==> config.mk <==
export PLATFORM = ihp-sg13g2
export DESIGN_NAME = c_elastic_pipe_stage
export DESIGN_NICKNAME = d
export VERILOG_FILES = /design/src/rtl/c_elastic_pipe_stage.sv
export SDC_FILE = /design/constraint.sdc
export NUM_CORES = 1
export LEC_CHECK = 0
export BUFFER_PORTS_ARGS = -buffer_cell sg13g2_buf_2
export CELL_PAD_IN_SITES_DETAIL_PLACEMENT = 0
export CELL_PAD_IN_SITES_GLOBAL_PLACEMENT = 1
export CORE_UTILIZATION = 48
export CTS_BUF_LIST = sg13g2_buf_4 sg13g2_buf_8
export DETAILED_ROUTE_END_ITERATION = 8
export PLACE_DENSITY_LB_ADDON = 0.3
export SLEW_MARGIN = 20
export SYNTH_ARGS = -nofsm -noshare
export SYNTH_HDL_FRONTEND = slang
export SYNTH_SLANG_ARGS = --single-unit
==> constraint.sdc <==
create_clock -name clk -period 2.65 [get_ports clk]
set_input_delay 0.265 -clock clk [delete_from_list [all_inputs] [get_ports clk]]
set_output_delay 0.265 -clock clk [all_outputs]
set_load 0.01 [all_outputs]
==> src/rtl/c_elastic_pipe_stage.sv <==
// Elastic pipeline stage: one main entry plus one skid entry, valid/ready handshake,
// legacy stall/flush controls and saturating stall/flush performance counters.
module c_elastic_pipe_stage #(
    parameter int unsigned       WIDTH     = 16,
    parameter logic [WIDTH-1:0]  NOP_VALUE = '0,
    parameter int unsigned       CNT_W     = 16
) (
    input  logic             clk,
    input  logic             reset_n,
    input  logic             in_valid,
    output logic             in_ready,
    input  logic [WIDTH-1:0] in_data,
    output logic             out_valid,
    input  logic             out_ready,
    output logic [WIDTH-1:0] out_data,
    input  logic             stall,
    input  logic             flush,
    input  logic             cnt_clr,
    output logic [1:0]       occupancy,
    output logic [CNT_W-1:0] stall_cnt,
    output logic [CNT_W-1:0] flush_cnt
);

    typedef enum logic [1:0] {
        StEmpty = 2'd0,
        StOne   = 2'd1,
        StFull  = 2'd2
    } occ_e;

    logic             r_main_v;
    logic [WIDTH-1:0] r_main_d;
    logic             r_skid_v;
    logic [WIDTH-1:0] r_skid_d;
    logic [CNT_W-1:0] r_stall_cnt;
    logic [CNT_W-1:0] r_flush_cnt;

    logic             w_main_v_d;
    logic [WIDTH-1:0] w_main_d_d;
    logic             w_skid_v_d;
    logic [WIDTH-1:0] w_skid_d_d;
    logic [CNT_W-1:0] w_stall_cnt_d;
    logic [CNT_W-1:0] w_flush_cnt_d;

    occ_e w_occ;
    logic w_accept;
    logic w_emit;
    logic w_stall_inc;
    logic w_flush_inc;

    // skid_v implies main_v, so the pair maps directly onto occupancy
    always_comb begin
        w_occ = StEmpty;
        if (r_skid_v) begin
            w_occ = StFull;
        end else if (r_main_v) begin
            w_occ = StOne;
        end
    end

    assign occupancy = w_occ;
    assign in_ready  = !stall && !flush && (w_occ != StFull);
    assign out_valid = r_main_v && !stall && !flush;
    assign out_data  = r_main_d;
    assign w_accept  = in_valid && in_ready;
    assign w_emit    = out_valid && out_ready;

    always_comb begin
        w_main_v_d = r_main_v;
        w_main_d_d = r_main_d;
        w_skid_v_d = r_skid_v;
        w_skid_d_d = r_skid_d;
        if (flush) begin
            w_main_v_d = 1'b0;
            w_main_d_d = NOP_VALUE;
            w_skid_v_d = 1'b0;
            w_skid_d_d = NOP_VALUE;
        end else if (!stall) begin
            unique case (w_occ)
                StEmpty: begin
                    if (w_accept) begin
                        w_main_v_d = 1'b1;
                        w_main_d_d = in_data;
                    end
                end
                StOne: begin
                    if (w_accept && w_emit) begin
                        w_main_d_d = in_data;
                    end else if (w_accept) begin
                        w_skid_v_d = 1'b1;
                        w_skid_d_d = in_data;
                    end else if (w_emit) begin
                        w_main_v_d = 1'b0;
                        w_main_d_d = NOP_VALUE;
                    end
                end
                StFull: begin
                    if (w_emit) begin
                        w_main_d_d = r_skid_d;
                        w_skid_v_d = 1'b0;
                        w_skid_d_d = NOP_VALUE;
                    end
                end
                default: ;
            endcase
        end
    end

    assign w_stall_inc = r_main_v && !flush && (stall || !out_ready);
    assign w_flush_inc = flush && r_main_v;

    always_comb begin
        w_stall_cnt_d = r_stall_cnt;
        w_flush_cnt_d = r_flush_cnt;
        if (cnt_clr) begin
            w_stall_cnt_d = '0;
            w_flush_cnt_d = '0;
        end else begin
            if (w_stall_inc && (r_stall_cnt != {CNT_W{1'b1}})) begin
                w_stall_cnt_d = r_stall_cnt + 1'b1;
            end
            if (w_flush_inc && (r_flush_cnt != {CNT_W{1'b1}})) begin
                w_flush_cnt_d = r_flush_cnt + 1'b1;
            end
        end
    end

    always_ff @(posedge clk or negedge reset_n) begin
        if (!reset_n) begin
            r_main_v    <= 1'b0;
            r_main_d    <= NOP_VALUE;
            r_skid_v    <= 1'b0;
            r_skid_d    <= NOP_VALUE;
            r_stall_cnt <= '0;
            r_flush_cnt <= '0;
        end else begin
            r_main_v    <= w_main_v_d;
            r_main_d    <= w_main_d_d;
            r_skid_v    <= w_skid_v_d;
            r_skid_d    <= w_skid_d_d;
            r_stall_cnt <= w_stall_cnt_d;
            r_flush_cnt <= w_flush_cnt_d;
        end
    end

    assign stall_cnt = r_stall_cnt;
    assign flush_cnt = r_flush_cnt;

endmodule

Word level (Yosys, flattened, before mapping) --
Index checks and enable logic that the tools add are counted.
Operators by class: add/subtract/negate cells 2, equality and inequality tests 14, muxes and demuxes 29, reduce and logical (&&, ||, !) cells 25
Operators with widths (number):
- $mux 16 | 14
- $pmux 16 s3 | 1
- $add 16x1->16 const B | 2
- $ne 16x16->1 const B | 2
- $pmux 16 s2 | 1
- $ne 3x3->1 const B | 6
- $logic_and 1x1->1 | 12
- $reduce_and 6->1 | 2
- $mux 1 | 10
- $ne 4x4->1 const B | 2
- $reduce_bool 3->1 | 2
- $reduce_and 5->1 | 1
- $pmux 1 s2 | 2
- $reduce_bool 2->1 | 2
- $reduce_bool 4->1 | 1
- $logic_not 1->1 | 3
- $eq 2x1->1 const B | 1
- $eq 2x2->1 const B | 1
- $logic_not 2->1 | 1
- $mux 2 | 1
- $ne 2x1->1 const B | 1
- $ne 2x2->1 const B | 1
- $logic_or 1x1->1 | 1
Storage, ports and cells: bits in registers 66, input bits 23, output and inout bits 52, logic and storage cells 76

Longest topological paths before layout --
Gate-level depths: netlist of the first run.
depth after elaboration 10, mapped depth 7, gate-level depth less buffers 5

Worst setup path after synthesis of the first run --
No wires, ideal clock.
path type register -> register, from register r_flush_cnt[1] (netlist: flush_cnt[1]), to register r_flush_cnt[10] (netlist: flush_cnt[10]), setup time 0.127 ns, data arrival time 1.041 ns, required time 2.523 ns, path slack 1.483 ns, stages on the path, launching flop included 6, path buffers 0, clock period less this slack 1.167 ns, path through dfrbpq_1 > nand4_1 > nor3_2 > nand4_1 > or3_1 > a21oi_1
Between the ends: cells in the longest elaborated chain, start to end 3
Ends and longest elaborated chain:
- from (decl) | RTL line 35 | logic [CNT_W-1:0] r_flush_cnt;
- from (signal assigned) | RTL line 141 | r_flush_cnt <= w_flush_cnt_d;
- $add 16x1->16 or $ne 16x16->1 (tied branches) | RTL line 122, 121
- $mux 16 or $logic_and 1x1->1 (tied branches) | RTL line 121 | if (w_flush_inc && (r_flush_cnt != {CNT_W{1'b1}})) begin
- $mux 16 or $reduce_bool 2->1 (tied branches)
Parallel ways exist; a longest one is shown, timed or not. The select of a mux whose other input is x is not followed. A chain may end at the register's enable or synchronous reset.

Worst setup path in the final report of the first run --
from register r_main_v, to register r_main_d[3] (netlist: out_data[3])
Between the ends: cells in the longest elaborated chain, start to end 10
Ends and longest elaborated chain:
- from (decl) | RTL line 30 | logic r_main_v;
- from (signal assigned) | RTL line 136 | r_main_v <= w_main_v_d;
- $mux 1 | RTL line 55 | end else if (r_main_v) begin
- $mux 2 | RTL line 53 | if (r_skid_v) begin
- $ne 2x2->1 | RTL line 61 | assign in_ready = !stall && !flush && (w_occ != StFull);
- $logic_and 1x1->1 | RTL line 61
- $logic_and 1x1->1 | RTL line 64 | assign w_accept = in_valid && in_ready;
- $logic_and 1x1->1 | RTL line 86 | if (w_accept && w_emit) begin
- $mux 16 | RTL line 86
- $pmux 16 s3 | RTL line 78 | unique case (w_occ)
- $mux 16 | RTL line 77 | end else if (!stall) begin
- $mux 16 | RTL line 72 | if (flush) begin
- to (signal assigned) | RTL line 137 | r_main_d <= w_main_d_d;
- to (decl) | RTL line 31 | logic [WIDTH-1:0] r_main_d;
Parallel ways exist; a longest one is shown, timed or not. The select of a mux whose other input is x is not followed.

==> results of run 1 <==
==> state kept, by name, summed over array words and instances (netlist names) <==
name / flops
r_skid_d: 16
r_main_v: 1
r_skid_v: 1
stall_cnt: 16
flush_cnt: 16
out_data: 16
==> cell usage after synthesis (all sizes together) <==
cell / instances / area (µm²)
dfrbpq: 66 / 3233
a22oi: 33 / 358.0
nand2: 30 / 217.7
nor2: 29 / 210.5
o21ai: 29 / 263.1
inv: 25 / 136.1
a21oi: 15 / 136.1
buf: 14 / 130.6
nor3: 14 / 148.8
nor2b: 10 / 90.72
nand3: 9 / 81.65
xnor2: 9 / 130.6
nand4: 8 / 87.09
nor4: 8 / 97.98
and2: 6 / 54.43
nand2b: 5 / 45.36
or3: 5 / 65.32
and4: 3 / 43.55
xor2: 3 / 43.55
and3: 2 / 25.40
or2: 2 / 19.96
a21o: 1 / 12.70
a221oi: 1 / 14.52
dlygate4sd2: 1 / 14.52
mux2: 1 / 18.14
nand3b: 1 / 12.70
==> power by group <==
group	total, mW	switching [mW]	internal, mW
logic	0.111	0.0683	0.0421
clock network	0.765	0.295	0.470
registers	1.39	0.00973	1.38
==> per-stage QoR <==
step	setup WS [ns]	area (µm²)	instances
5_1_grt	1.100	6906	450
2_1_floorplan	1.483	5694	330
3_3_place_gp	1.200	6437	419
6_report	1.283	6906	450
4_1_cts	1.267	6906	450
3_5_place_dp	1.144	6437	419
==> cells by family (layout without fill, tap and decap cells) <==
logic type	Yosys count	in the layout
and+or+nand+nor	132	132
AOI/OAI and AO/OA	79	79
DFF	66	66
buffers and inverters	40	160
xor gates and xnor gates	12	12
muxes	1	1
==> worst min path at each step <==
stage,start,to,slack [ns]
floorplan,out_data[0],out_data[0],0.29
global placement,out_data[10],out_data[10],0.27
detailed placement,out_data[2],out_data[2],0.28
CTS,in_data[11],r_skid_d[11],0.11
global route,in_data[8],r_skid_d[8],0.11
finish,in_data[11],r_skid_d[11],0.12
==> layout make-up <==
type                    count  area share [%]
clock inverters            14           1.104
multi-input cells         224           31.56
clock buffers              17           5.675
inverters                  25           1.971
flip-flops and latches     66           46.82
repair buffers            104           12.87
==> worst max-delay path, stage by stage (launching register included) <==
cell,delay (ns)
dfrbpq_1,0.19
buf_1,0.14
o21ai_1,0.10
a21oi_1,0.26
buf_1,0.21
buf_1,0.20
nand2_1,0.09
o21ai_1,0.05
==> metal layers <==
metal / part of all wire [%] / vias to the layer above / global-route usage (%) / wire length (µm)
Metal5: 0 / - / 0 / 0
Metal4: 2.4 / 0 / 0.02262 / 271
Metal1: - / 1437 / - / -
Metal2: 53 / 1209 / 19.63 / 5897
Metal3: 45 / 47 / 11.88 / 4988
==> results.ini, run 1 <==
[finish]
final_util_pct = 60.15
areaGrowthSynthToFinish_pct = 21.29
final_cell_mix = 74 x buf_2, 66 x dfrbpq_1, 39 x inv_1, 33 x a22oi_1
seq_area_um2 = 3233
fillers = 629
fin_nets = 461
drive_gt1_share_pct = 21.56
mostFrequentLayoutCell = buf_2
multi_input_comb_area_um2 = 2179
antenna_cells = 0

[clocking]
holdBufCountCts = 0
htreeDepth = 4
cts_setup_buffers = 0
cts.root.buffer_cell = buf_4
clk_pin_slew_ns = 0.03
cts_sinks = 66
cts_tree = done
cts.repair.resized = 0
cts_buffers = 17
clockBufferDepth = 2
clk_latency_ns = 0.33

[yosys]
yosysUniqueCellTypes = 33
synthCells = 330
synthXorXnorAreaFrac_pct = 3.060
synth.mux.area_fraction_pct = 0.3187
ys_warn_count = 1
synth_fp_nets = 353
netlist_area_um2 = 5694
yosys_register_bits = 66
synth_comb_area_leader = simple AND/OR/NAND/NOR gates
synth_compound_area_share_pct = 13.78
avgSynthCellArea_um2 = 17.25
synth_seq_area_share_pct = 56.80
synth-simple-area-share_pct = 21.10

[power]
p_leak_nw = 317.8
cellPowerDensity_nw_per_um2 = 328.1
finalPower_mw = 2.266
peakVddDrop_uv = 5634

[detailed_routing]
wl_per_cell_um = 24.79
drt_pass1_iterations = 4
ant_nets = 0
routed-via-count = 2693
route.detailed.drc = 0
routed_wirelength_mm = 11.16
vias_per_cell = 5.984
drt_iter0_markers = 164

[worst_hold_path]
hold_depth = 3
hp-class = input pin to register

[sta]
drv_slew = 0
final-setup-viol-count = 0
holdWs_ns = 0.1244
skew_ns = 0.004551
fanout_violations = 1
period_minus_slack_ns = 1.367
rsz0062_at_grt = false
fmax_ghz = 0.7314
worstMarginPinSlew_ns = 0.3480
setup_tns_ns = 0
hold_violations = 0
slew-limit-headroom_pct = 86.12
finalCritPeriodShare_pct = 51.59

[floorplanning]
design.core.area_um2 = 11480
tap-cell-count = 0
dieHeight_um = 143.9
row_count = 28
die-area_um2 = 20710
ios = 75
die_x_um = 143.9
start_util_pct = 49.59

[place]
dp_hpwl_mm = 8.390
port_buffers = 74
place.gp.congestion = 0.4827

[run_status]
violations = fanout limit
outcome = finished with violations

[setup_path]
critPathLaunchType = register
startpoint = r_main_v
critPathKind = register to register
crit_end = out_data[3]
crit_required_ns = 2.85
arrival_ns = 1.56
endpoint_kind = register
worstReg2RegEnd = out_data[3]
rrSetupSlack_ns = 1.28
worstRegToRegCells = 7
crit-reg2reg-launch = r_main_v
path_max_fanout = 8

[global_route]
grt_util_all_layers_pct = 7.664
grt_start_max_net_pins = 17
grt_pass1_vias = 2866
grt_overflow = 0
antenna_found_initial = 0
grt_pass1_wl_mm = 17.86

[run]
maxCapViolCount = 0

Power figures use the tool's default switching activity.
==> run 2: changes to the inputs <==
CORE_UTILIZATION = 44   (was 48)
clock period = 1.36 ns   (was 2.65 ns; I/O delays follow)
==> results.ini, run 2 (synthesis results as in run 1) <==
[clocking]
cts_buffers = 17
clk_pin_slew_ns = 0.03
clk_latency_ns = 0.33
cts_tree = done
clockBufferDepth = 2
htreeDepth = 4
cts.root.buffer_cell = buf_4
cts_sinks = 66

[detailed_routing]
route.detailed.drc = 0
routed-via-count = 2837
wl_per_cell_um = 23.67
ant_nets = 0
vias_per_cell = 5.790
routed_wirelength_mm = 11.60
drt_iter0_markers = 119
drt_pass1_iterations = 4

[global_route]
grt_overflow = 0
grt_pass1_wl_mm = 18.64
grt_pass1_vias = 2966
antenna_found_initial = 0
grt_util_all_layers_pct = 7.485
grt_start_max_net_pins = 17

[power]
finalPower_mw = 4.464
p_sw_share_pct = 16.60
clkPwrFrac_pct = 33.5
seqPwrFrac_pct = 60.7
p_comb_share_pct = 5.8
p_leak_nw = 357.2
netSwitchingPower_mw = 0.7410
p_int_mw = 3.723
peakVddDrop_uv = 7090
cellPowerDensity_nw_per_um2 = 603.9

[setup_path]
crit_end = stall_cnt[1]
critPathKind = register to register
crit_required_ns = 1.55
worstReg2RegEnd = stall_cnt[1]
arrival_ns = 1.44
startpoint = stall_cnt[9]
critPathLaunchType = register
path_max_fanout = 4
rrSetupSlack_ns = 0.12
worstRegToRegCells = 5
endpoint_kind = register
crit-reg2reg-launch = stall_cnt[9]

[finish]
multi_input_comb_area_um2 = 2199
fin_nets = 501
final_cell_mix = 82 x buf_2, 66 x dfrbpq_1, 45 x buf_1, 39 x inv_1, 33 x a22oi_1
final_area_um2 = 7392
antenna_cells = 0
drive_gt1_share_pct = 22.24
seq_area_um2 = 3233
fillers = 668
final_util_pct = 59.53
mostFrequentLayoutCell = buf_2
stdcell_count = 490
areaGrowthSynthToFinish_pct = 29.83

[sta]
setup_tns_ns = 0
slew-limit-headroom_pct = 88.25
drv_slew = 0
fanout_violations = 1
skew_ns = 0.003844
fmax_ghz = 0.8052
holdWs_ns = 0.02962
final-setup-viol-count = 0
finalCritPeriodShare_pct = 91.32
period_minus_slack_ns = 1.242
rsz0062_at_grt = false
hold_violations = 0
timing.final.ws_setup_ns = 0.1181
worstMarginPinSlew_ns = 0.2947

[floorplanning]
ios = 75
row_count = 29
die_x_um = 148.8
die-area_um2 = 22130
design.core.area_um2 = 12420
start_util_pct = 45.85
tap-cell-count = 0
dieHeight_um = 148.8

[place]
dp_slack_ns = 0.1183
dp_hpwl_mm = 8.669
post_dp_cell_area_um2 = 6632
port_buffers = 74
place.gp.congestion = 0.5062
dp_cells = 442

[run_status]
outcome = finished with violations
violations = fanout limit

[worst_hold_path]
hp-class = input pin to register
worstHoldStart = in_valid

[run]
maxCapViolCount = 0

[run 2: worst min path at each step]
stage	endpoint	slack (ns)	cells past startpoint
after detailed placement	out_data[12]	0.28	2
after global placement	out_data[12]	0.27	2
after global routing	r_skid_v	0.02	3
after CTS	r_skid_d[15]	0.001	3
final	r_skid_v	0.03	3
after floorplan	flush_cnt[0]	0.23	0
[run 2: worst max-delay path, cell delays in order (launching register included)]
cell	delay, ns
dfrbpq_1	0.22
nand4_1	0.25
nor4_1	0.28
and3_1	0.21
nor2b_1	0.06
nor3_1	0.10
[run 2: power by group through the flow]
| stage | Clock, mW | Sequential, mW | Combinational [mW] |
|---|---|---|---|
| after floorplan | 0 | 2.74 | 0.0869 |
| after global placement | 0 | 2.73 | 0.229 |
| after detailed placement | 0 | 2.74 | 0.232 |
| after CTS | 1.53 | 2.71 | 0.259 |
| after global routing | 1.61 | 2.71 | 0.287 |
| final | 1.50 | 2.71 | 0.260 |
[run 2: area by class of cell]
class,count,share of cell area (%)
clock buffers,17,5.302
clock inverters,14,1.031
inverters,25,1.841
multi-input cells,224,29.75
flip-flops and latches,66,43.74
repair buffers,144,18.34
[run 2: routing by layer]
| layer | vias to the layer above | part of all wire (%) | routed length (µm) | GRT usage, % |
|---|---|---|---|---|
| Metal5 | - | 0 | 0 | 0 |
| Metal4 | 0 | 1.1 | 122 | 0 |
| Metal3 | 29 | 45 | 5232 | 12.21 |
| Metal2 | 1290 | 54 | 6241 | 18.41 |
| Metal1 | 1518 | - | - | - |
[run 2: what timing repair did]
action | CTS | global route
setup buffers | 0 | 1
resized for setup | 0 | 4
endpoints found under the hold margin | 16 | 1
setup endpoints to repair | 0 | 12
hold buffers | 15 | 1
==> run 3: changes to the inputs <==
ABC_AREA = 1   (was unset)
==> results.ini, run 3 <==
[finish]
mostFrequentLayoutCell = buf_2
antenna_cells = 0
fin_nets = 642
drive_gt1_share_pct = 23.93
areaGrowthSynthToFinish_pct = 34.98
final_area_um2 = 8332
final_cell_mix = 89 x buf_2, 82 x buf_1, 75 x nand2_1, 69 x inv_1, 59 x dfrbpq_1

[yosys]
netlist_area_um2 = 6173
avgSynthCellArea_um2 = 14.39
synth.area.top_cells = dfrbpq_1 52%, nand2_1 10%, nor2_1 6.6%
synth_common_cells = 88 x nand2_1, 66 x dfrbpq_1, 57 x inv_1, 56 x nor2_1, 34 x nand3_1
synth_top_area_share_pct = 52.39
yosys_register_bits = 66
synth_fp_nets = 452
synthCells = 429
synth_seq_area_share_pct = 52.39
yosysUniqueCellTypes = 20
yosys.area.top_type = dfrbpq_1
ys.flop_type = dfrbpq_1
yosysMostFrequentCell = nand2_1
ys_warn_count = 1

[power]
netSwitchingPower_mw = 1.190
finalPower_mw = 5.517
p_comb_share_pct = 17.3
p_int_mw = 4.327
p_sw_share_pct = 21.56
p_leak_nw = 357.2
seqPwrFrac_pct = 56.0
cellPowerDensity_nw_per_um2 = 662.2
peakVddDrop_uv = 16820
clkPwrFrac_pct = 26.8

[clocking]
cts.root.buffer_cell = buf_4
cts_sinks = 66
clk_latency_ns = 0.32
clockBufferDepth = 2
clk_pin_slew_ns = 0.03
htreeDepth = 4
cts_tree = done
cts_buffers = 17

[place]
post_dp_cell_area_um2 = 7343
port_buffers = 74
dp_slack_ns = -0.1330
dp_hpwl_mm = 9.808
place.gp.congestion = 0.5084

[detailed_routing]
drt_iter0_markers = 241
route.detailed.drc = 0
dr_wl_metal3_mm = 5.395
ant_nets = 0
wl_per_cell_um = 20.74
vias_per_cell = 5.379
dr_wl_metal4_um = 250
wl_metal2_mm = 7.440
routed-via-count = 3394
routed_wirelength_mm = 13.09
drt_pass1_iterations = 4

[sta]
hold_violations = 0
slew-limit-headroom_pct = 90.54
rsz0062_at_grt = true
final-setup-viol-count = 31
skew_ns = 0.002868
setup_tns_ns = -4.858
period_minus_slack_ns = 1.567
drv_slew = 0
fmax_ghz = 0.6382
finalCritPeriodShare_pct = 115.2
timing.final.ws_setup_ns = -0.2070
fanout_violations = 1
worstMarginPinSlew_ns = 0.2371

[floorplanning]
design.core.area_um2 = 13390
die-area_um2 = 23540
ios = 75
start_util_pct = 46.10
dieHeight_um = 153.4
die_x_um = 153.4
tap-cell-count = 0
row_count = 30

[setup_path]
path_cells = nand2_2 > nor3_2 > nand4_1 > nor3_2 > nand4_1 > nor3_2 > nand3_1 > nand2_2 > nand2_2 > nand2_1 > nand2_1
crit_required_ns = 1.57
arrival_ns = 1.77
endpoint_kind = register
critPathKind = register to register
rrSetupSlack_ns = -0.21
slowest_delay_ns = 0.19
critPathLaunchType = register
path_max_fanout = 6
cp_slowest_cell = dfrbpq_2

[run_status]
outcome = finished with violations
violations = fanout limit, setup timing

[global_route]
grt_start_max_net_pins = 17
antenna_found_initial = 0
grt_pass1_wl_mm = 21.17
grt_util_all_layers_pct = 7.687
grt_pass1_vias = 3419
grt_overflow = 0

[run]
maxCapViolCount = 0

[worst_hold_path]
hp-class = input pin to async pin

run 3: cell types whose count changed in the layout (fill, tap and decap cells not counted), sizes merged, moves of 18 or more:
| cell | previous run | this run |
|---|---|---|
| nor3 | 14 | 32 |
| inv | 39 | 72 |
| nor2 | 29 | 56 |
| buf | 145 | 192 |
| nand2 | 30 | 94 |
| nand3 | 9 | 34 |
run 3: critical path, delay by kind of cell (launching register included):
family           cells  cell delay, ns
and+or+nand+nor     11            1.25
DFF                  1            0.19
run 3: per-layer routing:
metal,share of wire (%),global-route usage (%)
Metal5,0,0
Metal3,41,11.59
Metal4,1.9,0
Metal2,57,20.19
run 3: cells by family after synthesis:
logic type / Yosys count / share of synthesized area [%]
simple gates: 226 / 30.13
flops: 66 / 52.39
compound gates: 59 / 9.309
buf+inv: 78 / 8.172
run 3: final timing paths:
| path | from | cells after the start | end |
|---|---|---|---|
| max | stall_cnt[0] | 11 | stall_cnt[11] |
| min | reset_n | 1 | r_skid_d[9] |
| max reg2reg | stall_cnt[0] | 11 | stall_cnt[11] |
| min reg2reg | r_skid_d[1] | 2 | r_skid_d[1] |
| max in group asynchronous | reset_n | 3 | stall_cnt[1] |
| min in group clk | flush | 4 | r_main_v |
run 3: repair_timing:
action | in CTS | in global routing
endpoints found under the hold margin | 15 | 1
pin swaps | 1 | 7
hold buffers | 15 | 1
gates resized for setup | 9 | 24
endpoints found under the setup margin | 32 | 51
gates cloned | 0 | 0
setup buffers | 7 | 19
run 3: cell type report:
| cell class | instances | area (µm²) |
|---|---|---|
| fill | 746 | 5059 |
| sequential | 66 | 3246 |
| multi-input combinational | 285 | 2524 |
| timing repair buffer | 191 | 1758 |
| clock buffer | 17 | 391.9 |
| inverter | 58 | 335.7 |
| clock inverter | 14 | 76.20 |
run 3: power by group through the flow:
stage,Sequential (mW),Combinational (mW),Clock [mW]
after CTS,3.09,0.927,1.51
final,3.09,0.952,1.48
after floorplan,3.15,0.380,0
after detailed placement,3.11,0.883,0
after global routing,3.11,1.07,1.61
after global placement,3.10,0.876,0
run 3: per-stage QoR:
stage | util [%] | cells | hold WS [ns]
detailed placement | 54.84 | 567 | 0.2828
CTS | 60.83 | 619 | 0.0003472
global placement | 54.84 | 567 | 0.2788
finish | 62.22 | 631 | 0.03466
floorplan | - | 429 | 0.2330
global route | 62.22 | 631 | 0.01518
